## config.mk

```make
export PLATFORM = asap7
export DESIGN_NAME = fwd_pipe_unit
export DESIGN_NICKNAME = d
export VERILOG_FILES = /design/src/rtl/fwd_pkg.sv /design/src/rtl/fwd_port_sel.sv /design/src/rtl/fwd_pipe_unit.sv
export SDC_FILE = /design/constraint.sdc
export NUM_CORES = 1
export LEC_CHECK = 0
export BUFFER_PORTS_ARGS = -buffer_cell BUFx2_ASAP7_75t_R
export CAP_MARGIN = 10
export CELL_PAD_IN_SITES_DETAIL_PLACEMENT = 1
export CELL_PAD_IN_SITES_GLOBAL_PLACEMENT = 1
export CORE_ASPECT_RATIO = 1.75
export CORE_MARGIN = 0.75
export CORE_UTILIZATION = 38
export CORNER = BC
export DETAILED_ROUTE_END_ITERATION = 10
export GPL_TIMING_DRIVEN = 0
export PLACE_DENSITY_LB_ADDON = 0.1
export RECOVER_POWER = 25
export REMOVE_ABC_BUFFERS = 1
export SYNTH_ARGS = -nofsm -noshare
export SYNTH_HDL_FRONTEND = slang
export SYNTH_SLANG_ARGS = --single-unit
```

## constraint.sdc

```tcl
# times in ps, capacitances in fF
create_clock -name clk -period 290 [get_ports clk]
set_clock_uncertainty 15 [all_clocks]
set_input_delay 58 -clock clk [delete_from_list [all_inputs] [get_ports clk]]
set_output_delay 58 -clock clk [all_outputs]
set_load 5 [all_outputs]
```

## src/rtl/fwd_pkg.sv

```systemverilog
// Shared encodings and helpers for the operand-forwarding unit.
package fwd_pkg;

  // Select codes: slot k forwards as k+1, so MEM=1, WB=2, later retire stages follow.
  localparam int FWD_NONE = 0;
  localparam int FWD_MEM  = 1;
  localparam int FWD_WB   = 2;

  // Reference widths of the core's default configuration.
  localparam int SLOT_DATA_W = 32;
  localparam int SLOT_ADDR_W = 5;

  // One tracked in-flight register write.
  typedef struct packed {
    logic                   valid;
    logic [SLOT_ADDR_W-1:0] addr;
    logic [SLOT_DATA_W-1:0] data;
    logic                   is_load;
  } fwd_slot_t;

  // Select width needed to encode FWD_NONE plus one code per tracked slot.
  function automatic int fwd_sel_w(input int depth);
    return $clog2(depth + 1);
  endfunction

endpackage

```

## src/rtl/fwd_port_sel.sv

```systemverilog
// Priority match of one EX source operand against the shadow pipeline.
module fwd_port_sel import fwd_pkg::*; #(
  parameter int DATA_W = 32,
  parameter int REG_AW = 5,
  parameter int DEPTH  = 2,
  parameter int SEL_W  = fwd_sel_w(DEPTH)
) (
  input  logic [REG_AW-1:0]             rs_addr,
  input  logic [DATA_W-1:0]             rs_rd,
  input  logic [DEPTH-1:0]              slot_vld,
  input  logic [DEPTH-1:0][REG_AW-1:0]  slot_addr,
  input  logic [DEPTH-1:0][DATA_W-1:0]  slot_data,
  input  logic                          slot0_load,
  output logic [SEL_W-1:0]              sel,
  output logic [DATA_W-1:0]             opnd,
  output logic                          load_hit
);

  logic              hit;
  logic              win_load;
  logic [SEL_W-1:0]  win_sel;
  logic [DATA_W-1:0] win_data;

  // Scan oldest to youngest so the youngest matching slot overwrites the winner.
  always_comb begin
    hit      = 1'b0;
    win_load = 1'b0;
    win_sel  = SEL_W'(FWD_NONE);
    win_data = rs_rd;
    for (int k = DEPTH-1; k >= 0; k--) begin
      if (rs_addr != '0 && slot_vld[k] && slot_addr[k] == rs_addr) begin
        hit      = 1'b1;
        win_load = (k == 0) && slot0_load;
        win_sel  = SEL_W'(k + 1);
        win_data = slot_data[k];
      end
    end
  end

  // A load still in MEM has no data yet: report the hazard instead of forwarding.
  always_comb begin
    sel      = SEL_W'(FWD_NONE);
    opnd     = rs_rd;
    load_hit = 1'b0;
    if (hit) begin
      if (win_load) begin
        load_hit = 1'b1;
      end else begin
        sel  = win_sel;
        opnd = win_data;
      end
    end
  end

endmodule

```

## src/rtl/fwd_pipe_unit.sv

```systemverilog
// Shadow pipeline of in-flight register writes with N-port operand forwarding,
// load-use hazard detection and register-file writeback from the oldest slot.
module fwd_pipe_unit import fwd_pkg::*; #(
  parameter int DATA_W = 32,
  parameter int REG_AW = 5,
  parameter int NUM_RD = 2,
  parameter int DEPTH  = 2,
  parameter int SEL_W  = fwd_sel_w(DEPTH)
) (
  input  logic                     clk,
  input  logic                     rst_n,
  input  logic                     ex_hold,
  input  logic                     ex_flush,
  input  logic                     ex_wr_en,
  input  logic [REG_AW-1:0]        ex_wr_addr,
  input  logic [DATA_W-1:0]        ex_wr_data,
  input  logic                     ex_is_load,
  input  logic [DATA_W-1:0]        mem_load_data,
  input  logic [NUM_RD*REG_AW-1:0] ex_rs_addr,
  input  logic [NUM_RD*DATA_W-1:0] ex_rs_rd,
  output logic [NUM_RD*DATA_W-1:0] ex_opnd,
  output logic [NUM_RD*SEL_W-1:0]  fwd_sel,
  output logic                     load_use_stall,
  output logic                     wb_wr_en,
  output logic [REG_AW-1:0]        wb_wr_addr,
  output logic [DATA_W-1:0]        wb_wr_data
);

  localparam int STAGES = DEPTH - 1;

  // Slot k = index k: 0 is MEM, 1 is WB, higher indices are later retire stages.
  logic [STAGES:0]             vld_pipe;
  logic [STAGES:0][REG_AW-1:0] addr_pipe;
  logic [STAGES:0][DATA_W-1:0] data_pipe;
  // Only slot0 needs the load flag; from slot1 on the load data is already captured.
  logic                        ld0;
  logic [NUM_RD-1:0]           load_hit;
  logic                        slot0_in_vld;

  assign load_use_stall = |load_hit;
  // Flushed, stalled (bubble) and r0 writes never become visible.
  assign slot0_in_vld   = ex_wr_en & ~ex_flush & ~load_use_stall & (ex_wr_addr != '0);

  // Advance the shadow pipeline unless the whole pipe is frozen.
  always_ff @(posedge clk or negedge rst_n) begin
    if (!rst_n) begin
      vld_pipe  <= '0;
      addr_pipe <= '0;
      data_pipe <= '0;
      ld0       <= 1'b0;
    end else if (!ex_hold) begin
      vld_pipe     <= {vld_pipe[STAGES-1:0], slot0_in_vld};
      addr_pipe    <= {addr_pipe[STAGES-1:0], ex_wr_addr};
      data_pipe[0] <= ex_wr_data;
      data_pipe[1] <= ld0 ? mem_load_data : data_pipe[0];
      for (int k = 2; k <= STAGES; k++)
        data_pipe[k] <= data_pipe[k-1];
      ld0          <= ex_is_load;
    end
  end

  for (genvar p = 0; p < NUM_RD; p++) begin : g_port
    logic [SEL_W-1:0]  sel;
    logic [DATA_W-1:0] opnd;

    fwd_port_sel #(
      .DATA_W (DATA_W),
      .REG_AW (REG_AW),
      .DEPTH  (DEPTH),
      .SEL_W  (SEL_W)
    ) u_sel (
      .rs_addr    (ex_rs_addr[p*REG_AW +: REG_AW]),
      .rs_rd      (ex_rs_rd[p*DATA_W +: DATA_W]),
      .slot_vld   (vld_pipe),
      .slot_addr  (addr_pipe),
      .slot_data  (data_pipe),
      .slot0_load (ld0),
      .sel        (sel),
      .opnd       (opnd),
      .load_hit   (load_hit[p])
    );

    assign ex_opnd[p*DATA_W +: DATA_W] = opnd;
    assign fwd_sel[p*SEL_W +: SEL_W]   = sel;
  end

  // The oldest slot drives the register-file write port; it stays forwardable
  // because the file only updates on this same edge.
  assign wb_wr_en   = vld_pipe[STAGES];
  assign wb_wr_addr = addr_pipe[STAGES];
  assign wb_wr_data = data_pipe[STAGES];

endmodule

```

* Word-level counts from Yosys, hierarchy flattened
Index checks and enable logic that the tools add are counted.
** Storage, ports and cells
- Flip-flop bits (word level) :: 77
- Bits of input ports :: 149
- Output and inout port bits :: 107
- Word-level logic and storage cells :: 54
** Cells by class
- Equality and inequality tests :: 4
- Mux-type cells :: 27
- Bitwise operators :: 5
- Reduce and logical (&&, ||, !) cells :: 12
** Operators with widths (number)
- $mux W32 :: 9
- $eq A5 B5 Y1 :: 4
- $mux W2 :: 8
- $reduce_bool A5 Y1 :: 3
- $mux W1 :: 10
- $logic_and A1 B1 Y1 :: 8
- $and A1 B1 Y1 :: 3
- $not A1 Y1 :: 2
- $reduce_or A2 Y1 :: 1

* Longest topological paths before layout
Gate-level depths: netlist of run 1.
- Depth after elaboration :: 10
- Mapped depth :: 6
- Depth with buffers taken out :: 5

* By module
From an unflattened synthesis of run 1, not the netlist that was laid out.
** Second synthesis, totals
- Cell total of the unflattened synthesis :: 624
- Area total of the unflattened synthesis :: 84.462 um2
** By module, submodules not included
- fwd_pipe_unit :: times used 1, cells each 438, area each 61.367 um2, sequential area each 29.189 um2
- fwd_port_sel :: times used 2, cells each 93, area each 11.547 um2, sequential area each 0.000 um2

* Worst setup path before layout of run 1
Ideal clock, no wire load.
- Kind :: input to output
- Start :: in ex_rs_addr[4]
- End :: out ex_opnd[10]
- Arrival time :: 215.1 ps
- Required time :: 217.0 ps
- Setup slack :: 1.9 ps
- Cell stages on the path :: 6
- Buffers on the path :: 1
- Cell sequence :: OR5x1 > AND5x2 > AO211x2 > OA21x2 > BUFx6f > AO221x2
** Between the ends
- Word-level cells in the longest chain between the ends :: 7
- Elaborated cells on any way between the ends :: 14
- Classes of those cells :: eq/ne: 2; mux: 7; reduce/logical: 5
** Ends and longest elaborated chain
- start: declaration :: RTL line fwd_pipe_unit.sv:19 : input logic [NUM_RD*REG_AW-1:0] ex_rs_addr,
- $reduce_bool A5 Y1 :: RTL line fwd_port_sel.sv:31 : if (rs_addr != '0 && slot_vld[k] && slot_addr[k] == rs_addr) begin
- $logic_and A1 B1 Y1 (2 in series) :: RTL line fwd_port_sel.sv:31
- $mux W32 (2 in series) :: RTL line fwd_port_sel.sv:31
- $mux W32 :: RTL line fwd_port_sel.sv:46 : if (win_load) begin
- $mux W32 * :: RTL line fwd_port_sel.sv:45 : if (hit) begin
- end: declaration :: RTL line fwd_pipe_unit.sv:21 : output logic [NUM_RD*DATA_W-1:0] ex_opnd,
Mark *: on every way between the ends. The rest lies on a longest branch, timed or not.

* Final worst setup path of run 1
- Start :: reg addr_pipe[2] in the netlist's numbering
- End :: out ex_opnd[9]
** Between the ends
- Word-level cells in the longest chain between the ends :: 5
- Elaborated cells on any way between the ends :: 7
- Classes of those cells :: eq/ne: 1; mux: 5; reduce/logical: 1
** Ends and longest elaborated chain
- start: declaration :: RTL line fwd_pipe_unit.sv:33 : logic [STAGES:0][REG_AW-1:0] addr_pipe;
- start signal: assignment :: RTL line fwd_pipe_unit.sv:53 : addr_pipe <= {addr_pipe[STAGES-1:0], ex_wr_addr};
- $eq A5 B5 Y1 * :: RTL line fwd_port_sel.sv:31
- $logic_and A1 B1 Y1 * :: RTL line fwd_port_sel.sv:31
- $mux W32 / $mux W1 (equally long branches) :: RTL line fwd_port_sel.sv:31
- $mux W32 :: RTL line fwd_port_sel.sv:46
- $mux W32 * :: RTL line fwd_port_sel.sv:45
Marks and branches as above.

==> reports/results.tsv, run 1 <==
metric	value	unit
Setup WS post-layout	-62.0	ps
post-synthesis cell count	593	
M2 GRT Util	22.2	%
core area	205	sq um
die area	254	sq um
Worst VDD drop	3.19	mV
register bit count reported by yosys	77	
Vias/cell	6.78	
CP startpoint kind	register	
M3 Use GR	27.1	%
global route hottest layer	M3	
reg2reg path depth	4	
Worst Path Max Fanout	7	
synthesis-to-layout area growth	40.0	%
RSZ-0062 raised after global routing	yes	
LEAKAGE	58.1	nW
Placer Congestion	0.568	
Clk Latency, worst-skew pair	47	ps
hold path cells	2	
critical setup path kind	register to primary output	
Finished Cell Area	110	sq um
WL/cell	2.52	um
crit path time final	352	ps
Register Area	29.2	sq um
GR Overflow Total	0	
diode count	0	
Ys Warns	1	
multi-input logic area	41.3	sq um
Crit path max-delay family	compound AO/OA/AOI/OAI gates	
Final period util	121	%
post-route ant nets	0	
largest net degree at the start of global routing	78	
Pre-antenna DRT Iters	4	
Die X	12.4	um
violated checks	negative setup slack	
Synth cell types	26	
TritonCTS clock tree	built	
vias in the first global route	7237	
DRC viols	0	
Worst Setup End Kind	primary output	
first-pass GRT wire length	3890	um
Port Buf Inserts	255	
final hold violation count	0	
ratio of cells with drive above 1 in the final layout	51.5	%
CTS Buffer Depth	2	
initial DRC count	200	
Worst slew margin	56.0	%
result of the run	finished with violations	
CTS Buf Count	9	
Pwr per Cell Area	10700	mW/mm^2
Initial Util	38.4	%
Critical Path RT	217	ps
Post-Syn Area	78.7	sq um
crit-path max cell delay	52	ps
Crit path arrival time	279	ps
total number of vias	7102	
part of the Yosys area used for sequential elements	37.1	%
Fmax	2840	MHz
I/O pin count	256	
HPWL after DPL	1720	um
FP Rows	70	
GR Util All Layers	12.4	%
worst slew pin tran	141	ps
Worst Path Buf+Inv	2	
CP dominant cell by count	BUFx6f	
Sink Count	77	
area post-placement	99.4	sq um
Reg clk slew, reported paths	18	ps
Final Setup Violations	69	
Root Driver	BUFx4	
Setup TNS Final	-3788	ps
max cap viols	0	
CP cell instances	XOR2x2, AND5x2, AO211x2, OA21x2, BUFx6f, AO221x2, BUFx6f	
filler instances	1532	
Hold Path Class	primary input to register	
Slowest cell on crit path	DFFASRHQNx1	
CTS HTree Levels	3	
post-synthesis area per instance	0.133	sq um
Final nets	1053	
WP depth	7	
grt M4 use	3.78	%
Post-Route WL	2640	um
die span in y	20.5	um
count of final max-slew check failures	0	
-- layout by cell type (no fill, tap or decap), types with 3 or more instances in the layout --
cell	Yosys	layout
AND2x2	40	40
AND3x1	5	3
AO211x2	2	4
AO21x1	41	41
AO221x1	34	34
AO221x2	30	30
AOI21x1	33	33
BUFx16f	0	3
BUFx2	68	195
BUFx3	3	50
BUFx4	0	9
BUFx6f	6	49
DFFASRHQNx1	77	77
INVx1	81	78
INVx4	0	3
NAND2x1	39	39
NOR2x1	62	50
NOR2x2	0	12
OA211x2	31	31
OA21x2	10	13
OR5x1	3	3
TIEHIx1	1	77
XNOR2x2	8	8
XOR2x2	10	10
-- cells in the mapped netlist --
| library cell | number | area, sq um |
|---|---|---|
| TIEHIx1 | 1 | 0.0437 |
| AND3x1 | 5 | 0.437 |
| NOR2x1 | 62 | 5.42 |
| BUFx2 | 68 | 4.96 |
| AO221x2 | 30 | 4.81 |
| NAND3x1 | 2 | 0.321 |
| INVx1 | 81 | 3.54 |
| BUFx10 | 1 | 0.204 |
| OA21x2 | 10 | 1.02 |
| XOR2x2 | 10 | 1.60 |
| OA211x2 | 31 | 3.62 |
| OR4x1 | 2 | 0.204 |
| OR5x1 | 3 | 0.350 |
| XNOR2x2 | 8 | 1.28 |
| BUFx3 | 3 | 0.262 |
| AO211x2 | 2 | 0.467 |
| BUFx6f | 6 | 0.875 |
| AO221x1 | 34 | 4.96 |
| NAND2x1 | 39 | 3.41 |
| INVx3 | 1 | 0.0729 |
| AOI21x1 | 33 | 3.85 |
| AO32x1 | 1 | 0.117 |
| AND2x2 | 40 | 3.50 |
| DFFASRHQNx1 | 77 | 29.2 |
| AO21x1 | 41 | 3.59 |
| AND5x2 | 2 | 0.583 |
-- metrics by stage --
| step | hold slack, ps | worst slack [ps] | total power (W) | util (%) | instances |
|---|---|---|---|---|---|
| 6_report | 5.29 | -62.0 | 0.00118 | 53.7 | 1048 |
| 5_1_grt | 2.02 | -70.9 | 0.00122 | 53.7 | 1048 |
| 4_1_cts | 3.90 | -60.7 | 0.00118 | 53.2 | 1042 |
| 3_5_place_dp | 32.7 | -125 | 0.000881 | 48.4 | 989 |
| 3_3_place_gp | 31.8 | -257 | 0.000874 | 48.0 | 986 |
| 2_1_floorplan | 26.1 | -59.4 | 0.000720 | - | 591 |
-- metal layers --
layer / part of all wire (%) / routed length, um
M5: 8.5 / 224
M2: 29 / 775
M6: 0 / 0
M4: 9.2 / 243
M7: 0 / 0
M3: 53 / 1400
-- path summary, 6_finish.rpt --
kind / slack (ps) / from / endpoint
worst max-delay path: -62 / addr_pipe[2] / ex_opnd[9]
worst min-delay path: 5 / ex_wr_data[17] / data_pipe[17]
worst max register to register: 78 / ld0 / wb_wr_data[19]
worst min register to register: 32 / wb_wr_data[8] / wb_wr_data[8]
max in group asynchronous: 104 / rst_n / addr_pipe[0]
min in group asynchronous: 10 / rst_n / wb_wr_data[17]
-- power by group --
part | internal, W | total [W] | switching (W)
Clock | 0.000120 | 0.000253 | 0.000133
Combinational | 0.000236 | 0.000492 | 0.000256
Sequential | 0.000377 | 0.000437 | 0.0000605
Total | 0.000732 | 0.00118 | 0.000450
-- registers in the layout, indices dropped and copies added (netlist names) --
name / flops
addr_pipe: 5
ld0: 1
wb_wr_data: 32
wb_wr_addr: 5
data_pipe: 32
vld_pipe: 2
-- kinds of logic (layout without fill, tap and decap cells) --
family	Yosys count	count (layout)	synth area share, %
AO/OA/AOI/OAI	182	187	28.5
XOR/XNOR	18	18	3.67
buffers and inverters	160	393	12.6
flip-flops	77	77	37.1
other	1	77	0.0556
AND/OR/NAND/NOR	155	156	18.1
-- timing repair --
| action | in CTS | in global routing |
|---|---|---|
| setup endpoints to repair | 69 | 69 |
| pin swaps | 30 | 4 |
| resized for setup | 159 | 10 |
| hold endpoints to repair | 0 | 3 |
| gates cloned | 9 | 1 |
| setup buffers | 29 | 1 |
| hold buffers | 0 | 2 |
-- layout make-up --
type                    instances  share of cell area [%]
repair inverters                1                  0.0794
tie cells                      77                    3.06
well taps                     140                    3.71
inverters                      82                    3.42
clock inverters                 1                  0.0662
repair buffers                295                    24.3
clock buffers                  14                    1.35
multi-input cells             361                    37.5
flip-flops and latches         77                    26.5
(Power assumes the default switching activity.)
==> run 2: changes to the inputs <==
Settings changed: ABC_AREA from default to 1, CORE_MARGIN 0.75 to 1.5, CORE_UTILIZATION 38 to 40.
==> reports/results.tsv, run 2 <==
metric	value	unit
result of the run	finished with violations	
violated checks	negative setup slack	
filler instances	2100	
M3 Use GR	25.6	%
total number of vias	9956	
Fmax	3040	MHz
Post-Route WL	3930	um
Final Setup Violations	69	
die span in y	24.6	um
final hold violation count	0	
ys flop type	DFFASRHQNx1	
Pwr per Cell Area	10600	mW/mm^2
Placer Congestion	0.561	
first-pass GRT wire length	5650	um
Ys Warns	1	
Final nets	1457	
diode count	0	
Post-Layout Cell Count	1471	
Die X	15.3	um
critical setup path kind	register to primary output	
die area	378	sq um
CTS Buffer Depth	2	
post-synthesis cell count	956	
Worst slew margin	53.6	%
Setup WS post-layout	-39.0	ps
Port Buf Inserts	255	
synthesis-to-layout area growth	41.8	%
ratio of cells with drive above 1 in the final layout	39.4	%
R2R Setup Slk	63	ps
top cells by area, synth	DFFASRHQNx1 (27%), NOR2x1 (20%), AOI21x1 (14%), AO21x1 (14%), NAND2x1 (6.8%)	
Sink Count	77	
Worst Path Max Fanout	6	
DRC viols	0	
Async S/R FF share, synth	100	%
Crit path arrival time	256	ps
M2 GRT Util	25.0	%
worst slew pin tran	148	ps
HPWL after DPL	2380	um
crit path time final	329	ps
leading area contributor after synthesis	DFFASRHQNx1	
CP startpoint kind	register	
Critical Path RT	217	ps
RSZ-0062 raised after global routing	yes	
GR Util All Layers	12.4	%
WL/cell	2.67	um
Worst Setup End Kind	primary output	
Post-Syn Area	107	sq um
grt M4 use	5.27	%
global route hottest layer	M3	
count of final max-slew check failures	0	
vias in the first global route	9443	
CP cell instances	XOR2x2, NAND2x2, NOR2x2, NAND2x2, BUFx6f, BUFx12f, NOR2x2, AOI21x1, BUFx3	
CTS HTree Levels	3	
Synth cell types	25	
largest net degree at the start of global routing	78	
DP Cell Count	1357	
crit-path max cell delay	57	ps
Pre-antenna DRT Iters	4	
Post-synth top cells	NOR2x1 (250), AO21x1 (172), AOI21x1 (132), INVx1 (106), NAND2x1 (83)	
TritonCTS clock tree	built	
Reg clk slew, reported paths	14	ps
Worst VDD drop	2.80	mV
max cap viols	0	
Initial Util	40.6	%
area post-placement	128	sq um
Root Driver	BUFx8	
Placement Setup Slack	-140	ps
GR Overflow Total	0	
I/O pin count	256	
core area	263	sq um
post-route ant nets	0	
most frequent cells in the layout	BUFx2 (190), AO21x1 (172), NOR2x1 (162), AOI21x1 (132), INVx1 (103)	
commonest non-fill, non-tap cell in the layout	BUFx2	
Final period util	113	%
part of the Yosys area used for sequential elements	27.3	%
LEAKAGE	89.0	nW
Finished Cell Area	151	sq um
FP Rows	79	
Hold Path Class	primary input to async pin	
most common cell in the netlist	NOR2x1	
share of the synthesized area in the top cell type	27.3	%
Vias/cell	6.77	
post-synthesis area per instance	0.112	sq um
initial DRC count	134	
Slowest cell on crit path	DFFASRHQNx1	
Clk Latency, worst-skew pair	44	ps
register bit count reported by yosys	77	
CTS Buf Count	9	
## run 2: kinds of logic (layout without fill, tap and decap cells)
logic type | count (synthesis) | after routing | synth area share, %
DFF | 77 | 77 | 27.3
AOI/OAI and AO/OA | 305 | 305 | 28.6
other | 1 | 77 | 0.0410
buffers and inverters | 208 | 478 | 12.4
xor gates and xnor gates | 14 | 14 | 2.12
and+or+nand+nor | 351 | 362 | 29.4
## run 2: timing repair
item                                   4_1_cts  5_1_grt
setup buffers                               64        4
pin swaps                                   45       27
gates resized for setup                    219       45
setup endpoints to repair                   69       69
hold buffers                                 0        1
endpoints found under the hold margin        0        3
cloned                                      26        1
## run 2: worst paths after layout
check | from | to | depth (start not counted)
max reg2reg | addr_pipe[3] | vld_pipe[0] | 9
min reg2reg | wb_wr_data[31] | wb_wr_data[31] | 2
max in group asynchronous | rst_n | data_pipe[12] | 4
min | rst_n | data_pipe[30] | 2
max | addr_pipe[3] | ex_opnd[56] | 9
min in group clk | ex_wr_data[11] | data_pipe[11] | 2
## run 2: worst max-delay path, delay by kind of cell (launching register included)
| family | cells | cell delay [ps] |
|---|---|---|
| AND/OR/NAND/NOR | 4 | 49 |
| buffers and inverters | 3 | 50 |
| XOR/XNOR | 1 | 31 |
| AO/OA/AOI/OAI | 1 | 10 |
| flip-flops | 1 | 57 |
## run 2: per-layer routing
layer / wire, um / part of all wire (%) / vias up
M4: 489 / 12 / 134
M7: 0 / 0 / -
M6: 0 / 0 / 0
M5: 229 / 5.8 / 2
M3: 1930 / 49 / 684
M2: 1280 / 32 / 5528
M1: - / - / 3608
## run 2: area by class of cell
class                   instances  area [sq um]  area share (%)
clock buffers                  15          2.76            1.82
clock inverters                 1        0.0729          0.0482
inverters                     110          5.18            3.42
multi-input cells             681          72.1            47.6
flip-flops and latches         77          29.2            19.3
well taps                     158          4.61            3.05
tie cells                      77          3.37            2.23
repair buffers                345          33.1            21.8
repair inverters                7         0.991           0.655
## run 2: power by group
part	switching [W]	leakage, nW	internal, W
Sequential	0.0000415	8.83	0.000367
Combinational	0.000443	77.6	0.000339
Clock	0.000157	2.53	0.000254
## run 2: through the flow
stage | TNS (ps) | power [W] | hold WS (ps) | utilization, %
after floorplan | -25516 | 0.000882 | 26.1 | -
after global placement | -40259 | 0.00106 | 37.1 | 47.6
after detailed placement | -7780 | 0.00105 | 37.8 | 48.6
after CTS | -1782 | 0.00158 | 8.95 | 56.3
after global routing | -2643 | 0.00165 | 1.94 | 57.6
final | -2016 | 0.00160 | 4.52 | 57.6
==> run 3: changes to the inputs <==
Settings changed: CAP_MARGIN 10 to 15, CORE_ASPECT_RATIO 1.75 to default, CTS_BUF_LIST from default to BUFx16f_ASAP7_75t_R.
==> reports/results.tsv, run 3 (same netlist as run 2, synthesis figures left out) <==
metric	value	unit
hold_buf cts	0	
die area	374	sq um
Worst slew margin	57.7	%
Fmax	3110	MHz
DP Cell Count	1321	
most frequent cells in the layout	BUFx2 (188), NOR2x1 (184), AO21x1 (172), AOI21x1 (132), INVx1 (105)	
post-route ant nets	0	
first-pass GRT wire length	5250	um
reg2reg path depth	11	
Final period util	111	%
Port Buf Inserts	255	
Initial Util	40.4	%
Placer Congestion	0.531	
GR Overflow Total	0	
synthesis-to-layout area growth	40.2	%
RR Endpoint	vld_pipe[0]	
worst slew pin tran	135	ps
Vias/cell	6.73	
vias in the first global route	9207	
Clk Latency, worst-skew pair	39	ps
DRC viols	0	
crit path capture	ex_opnd[2]	
Final Setup Violations	69	
CTS HTree Levels	3	
TritonCTS clock tree	built	
CP startpoint kind	register	
Worst Setup End Kind	primary output	
I/O pin count	256	
Pwr per Cell Area	10900	mW/mm^2
initial DRC count	172	
Worst Path Buf+Inv	4	
WL/cell	2.53	um
Sink Count	77	
Worst VDD drop	5.33	mV
LEAKAGE	89.6	nW
violated checks	negative setup slack	
Setup WS post-layout	-31.6	ps
Post-Route WL	3590	um
CTS Buf Count	9	
commonest non-fill, non-tap cell in the layout	BUFx2	
critical setup path kind	register to primary output	
CTS Buffer Depth	2	
GR Util All Layers	11.5	%
HPWL after DPL	2320	um
Hold Path Class	primary input to async pin	
R2R Setup Slk	51	ps
crit path from	addr_pipe[4]	
Finished Cell Area	150	sq um
Post-Layout Cell Count	1421	
result of the run	finished with violations	
ratio of cells with drive above 1 in the final layout	39.0	%
max cap viols	0	
WP depth	10	
Crit path arrival time	249	ps
Pre-antenna DRT Iters	4	
crit-path max cell delay	50	ps
RSZ-0062 raised after global routing	yes	
Slowest cell on crit path	DFFASRHQNx1	
FP Rows	60	
crit path time final	322	ps
Reg clk slew, reported paths	11	ps
core area	264	sq um
Final nets	1446	
Die X	19.3	um
Critical Path RT	217	ps
diode count	0	
Worst Path Max Fanout	8	
final hold violation count	0	
area post-placement	127	sq um
die span in y	19.3	um
Crit path max-delay family	buffers and inverters	
Setup TNS Final	-1675	ps
total number of vias	9558	
Placement Setup Slack	-128	ps
CP cell instances	BUFx3, NAND2x2, NAND3x1, NOR2x1, NAND2x2, BUFx6f, BUFx6f, NOR2x2, AOI21x1, BUFx3	
largest net degree at the start of global routing	54	
count of final max-slew check failures	0	
Root Driver	BUFx16f	
reg2reg start	addr_pipe[4]	
[run 3: cell type report]
cell class	instances	area (sq um)
Tie cell	77	3.37
Timing Repair Buffer	334	31.6
Clock buffer	9	2.89
Fill cell	2097	115
Timing Repair inverter	7	0.948
Inverter	110	5.21
Sequential cell	77	29.2
Clock inverter	6	0.394
Tap cell	120	3.50
Multi-Input combinational cell	681	72.5
[run 3: what timing repair did]
action / 4_1_cts / 5_1_grt
pin swaps: 42 / 26
gates resized for setup: 218 / 39
endpoints found under the setup margin: 69 / 69
setup buffers: 51 / 14
gates cloned: 20 / 1
[run 3: per-stage QoR]
stage,total power [W],util (%),hold WS (ps)
4_1_cts,0.00162,55.3,8.99
2_1_floorplan,0.000882,-,26.1
5_1_grt,0.00168,56.6,7.86
3_3_place_gp,0.00106,46.9,37.5
6_report,0.00163,56.6,7.83
3_5_place_dp,0.00105,48.2,37.6
[run 3: metal layers]
| metal | share of wire, % | GRT usage [%] | up-vias | routed length [um] |
|---|---|---|---|---|
| M1 | - | - | 3586 | - |
| M2 | 38 | 26.1 | 5231 | 1350 |
| M3 | 44 | 21.4 | 579 | 1580 |
| M4 | 11 | 4.07 | 162 | 387 |
| M5 | 7.6 | 5.42 | 0 | 272 |
| M6 | 0 | 0 | 0 | 0 |
| M7 | 0 | 0 | - | 0 |
[run 3: how the worst min path moves through the flow]
| stage | start | cells past startpoint | slack, ps | endpoint |
|---|---|---|---|---|
| finish | rst_n | 1 | 8 | data_pipe[4] |
| global route | rst_n | 1 | 8 | data_pipe[4] |
| CTS | rst_n | 1 | 9 | data_pipe[4] |
| detailed placement | wb_wr_data[2] | 2 | 38 | wb_wr_data[2] |
| global placement | ld0 | 2 | 38 | vld_pipe[0] |
| floorplan | rst_n | 0 | 26 | addr_pipe[0] |
[run 3: power by group]
part           leakage [nW]  switching (W)  internal, W
Combinational          77.5       0.000434     0.000315
Sequential             8.83      0.0000396     0.000369
Clock                  3.18       0.000185     0.000290
Total                  89.6       0.000659     0.000974
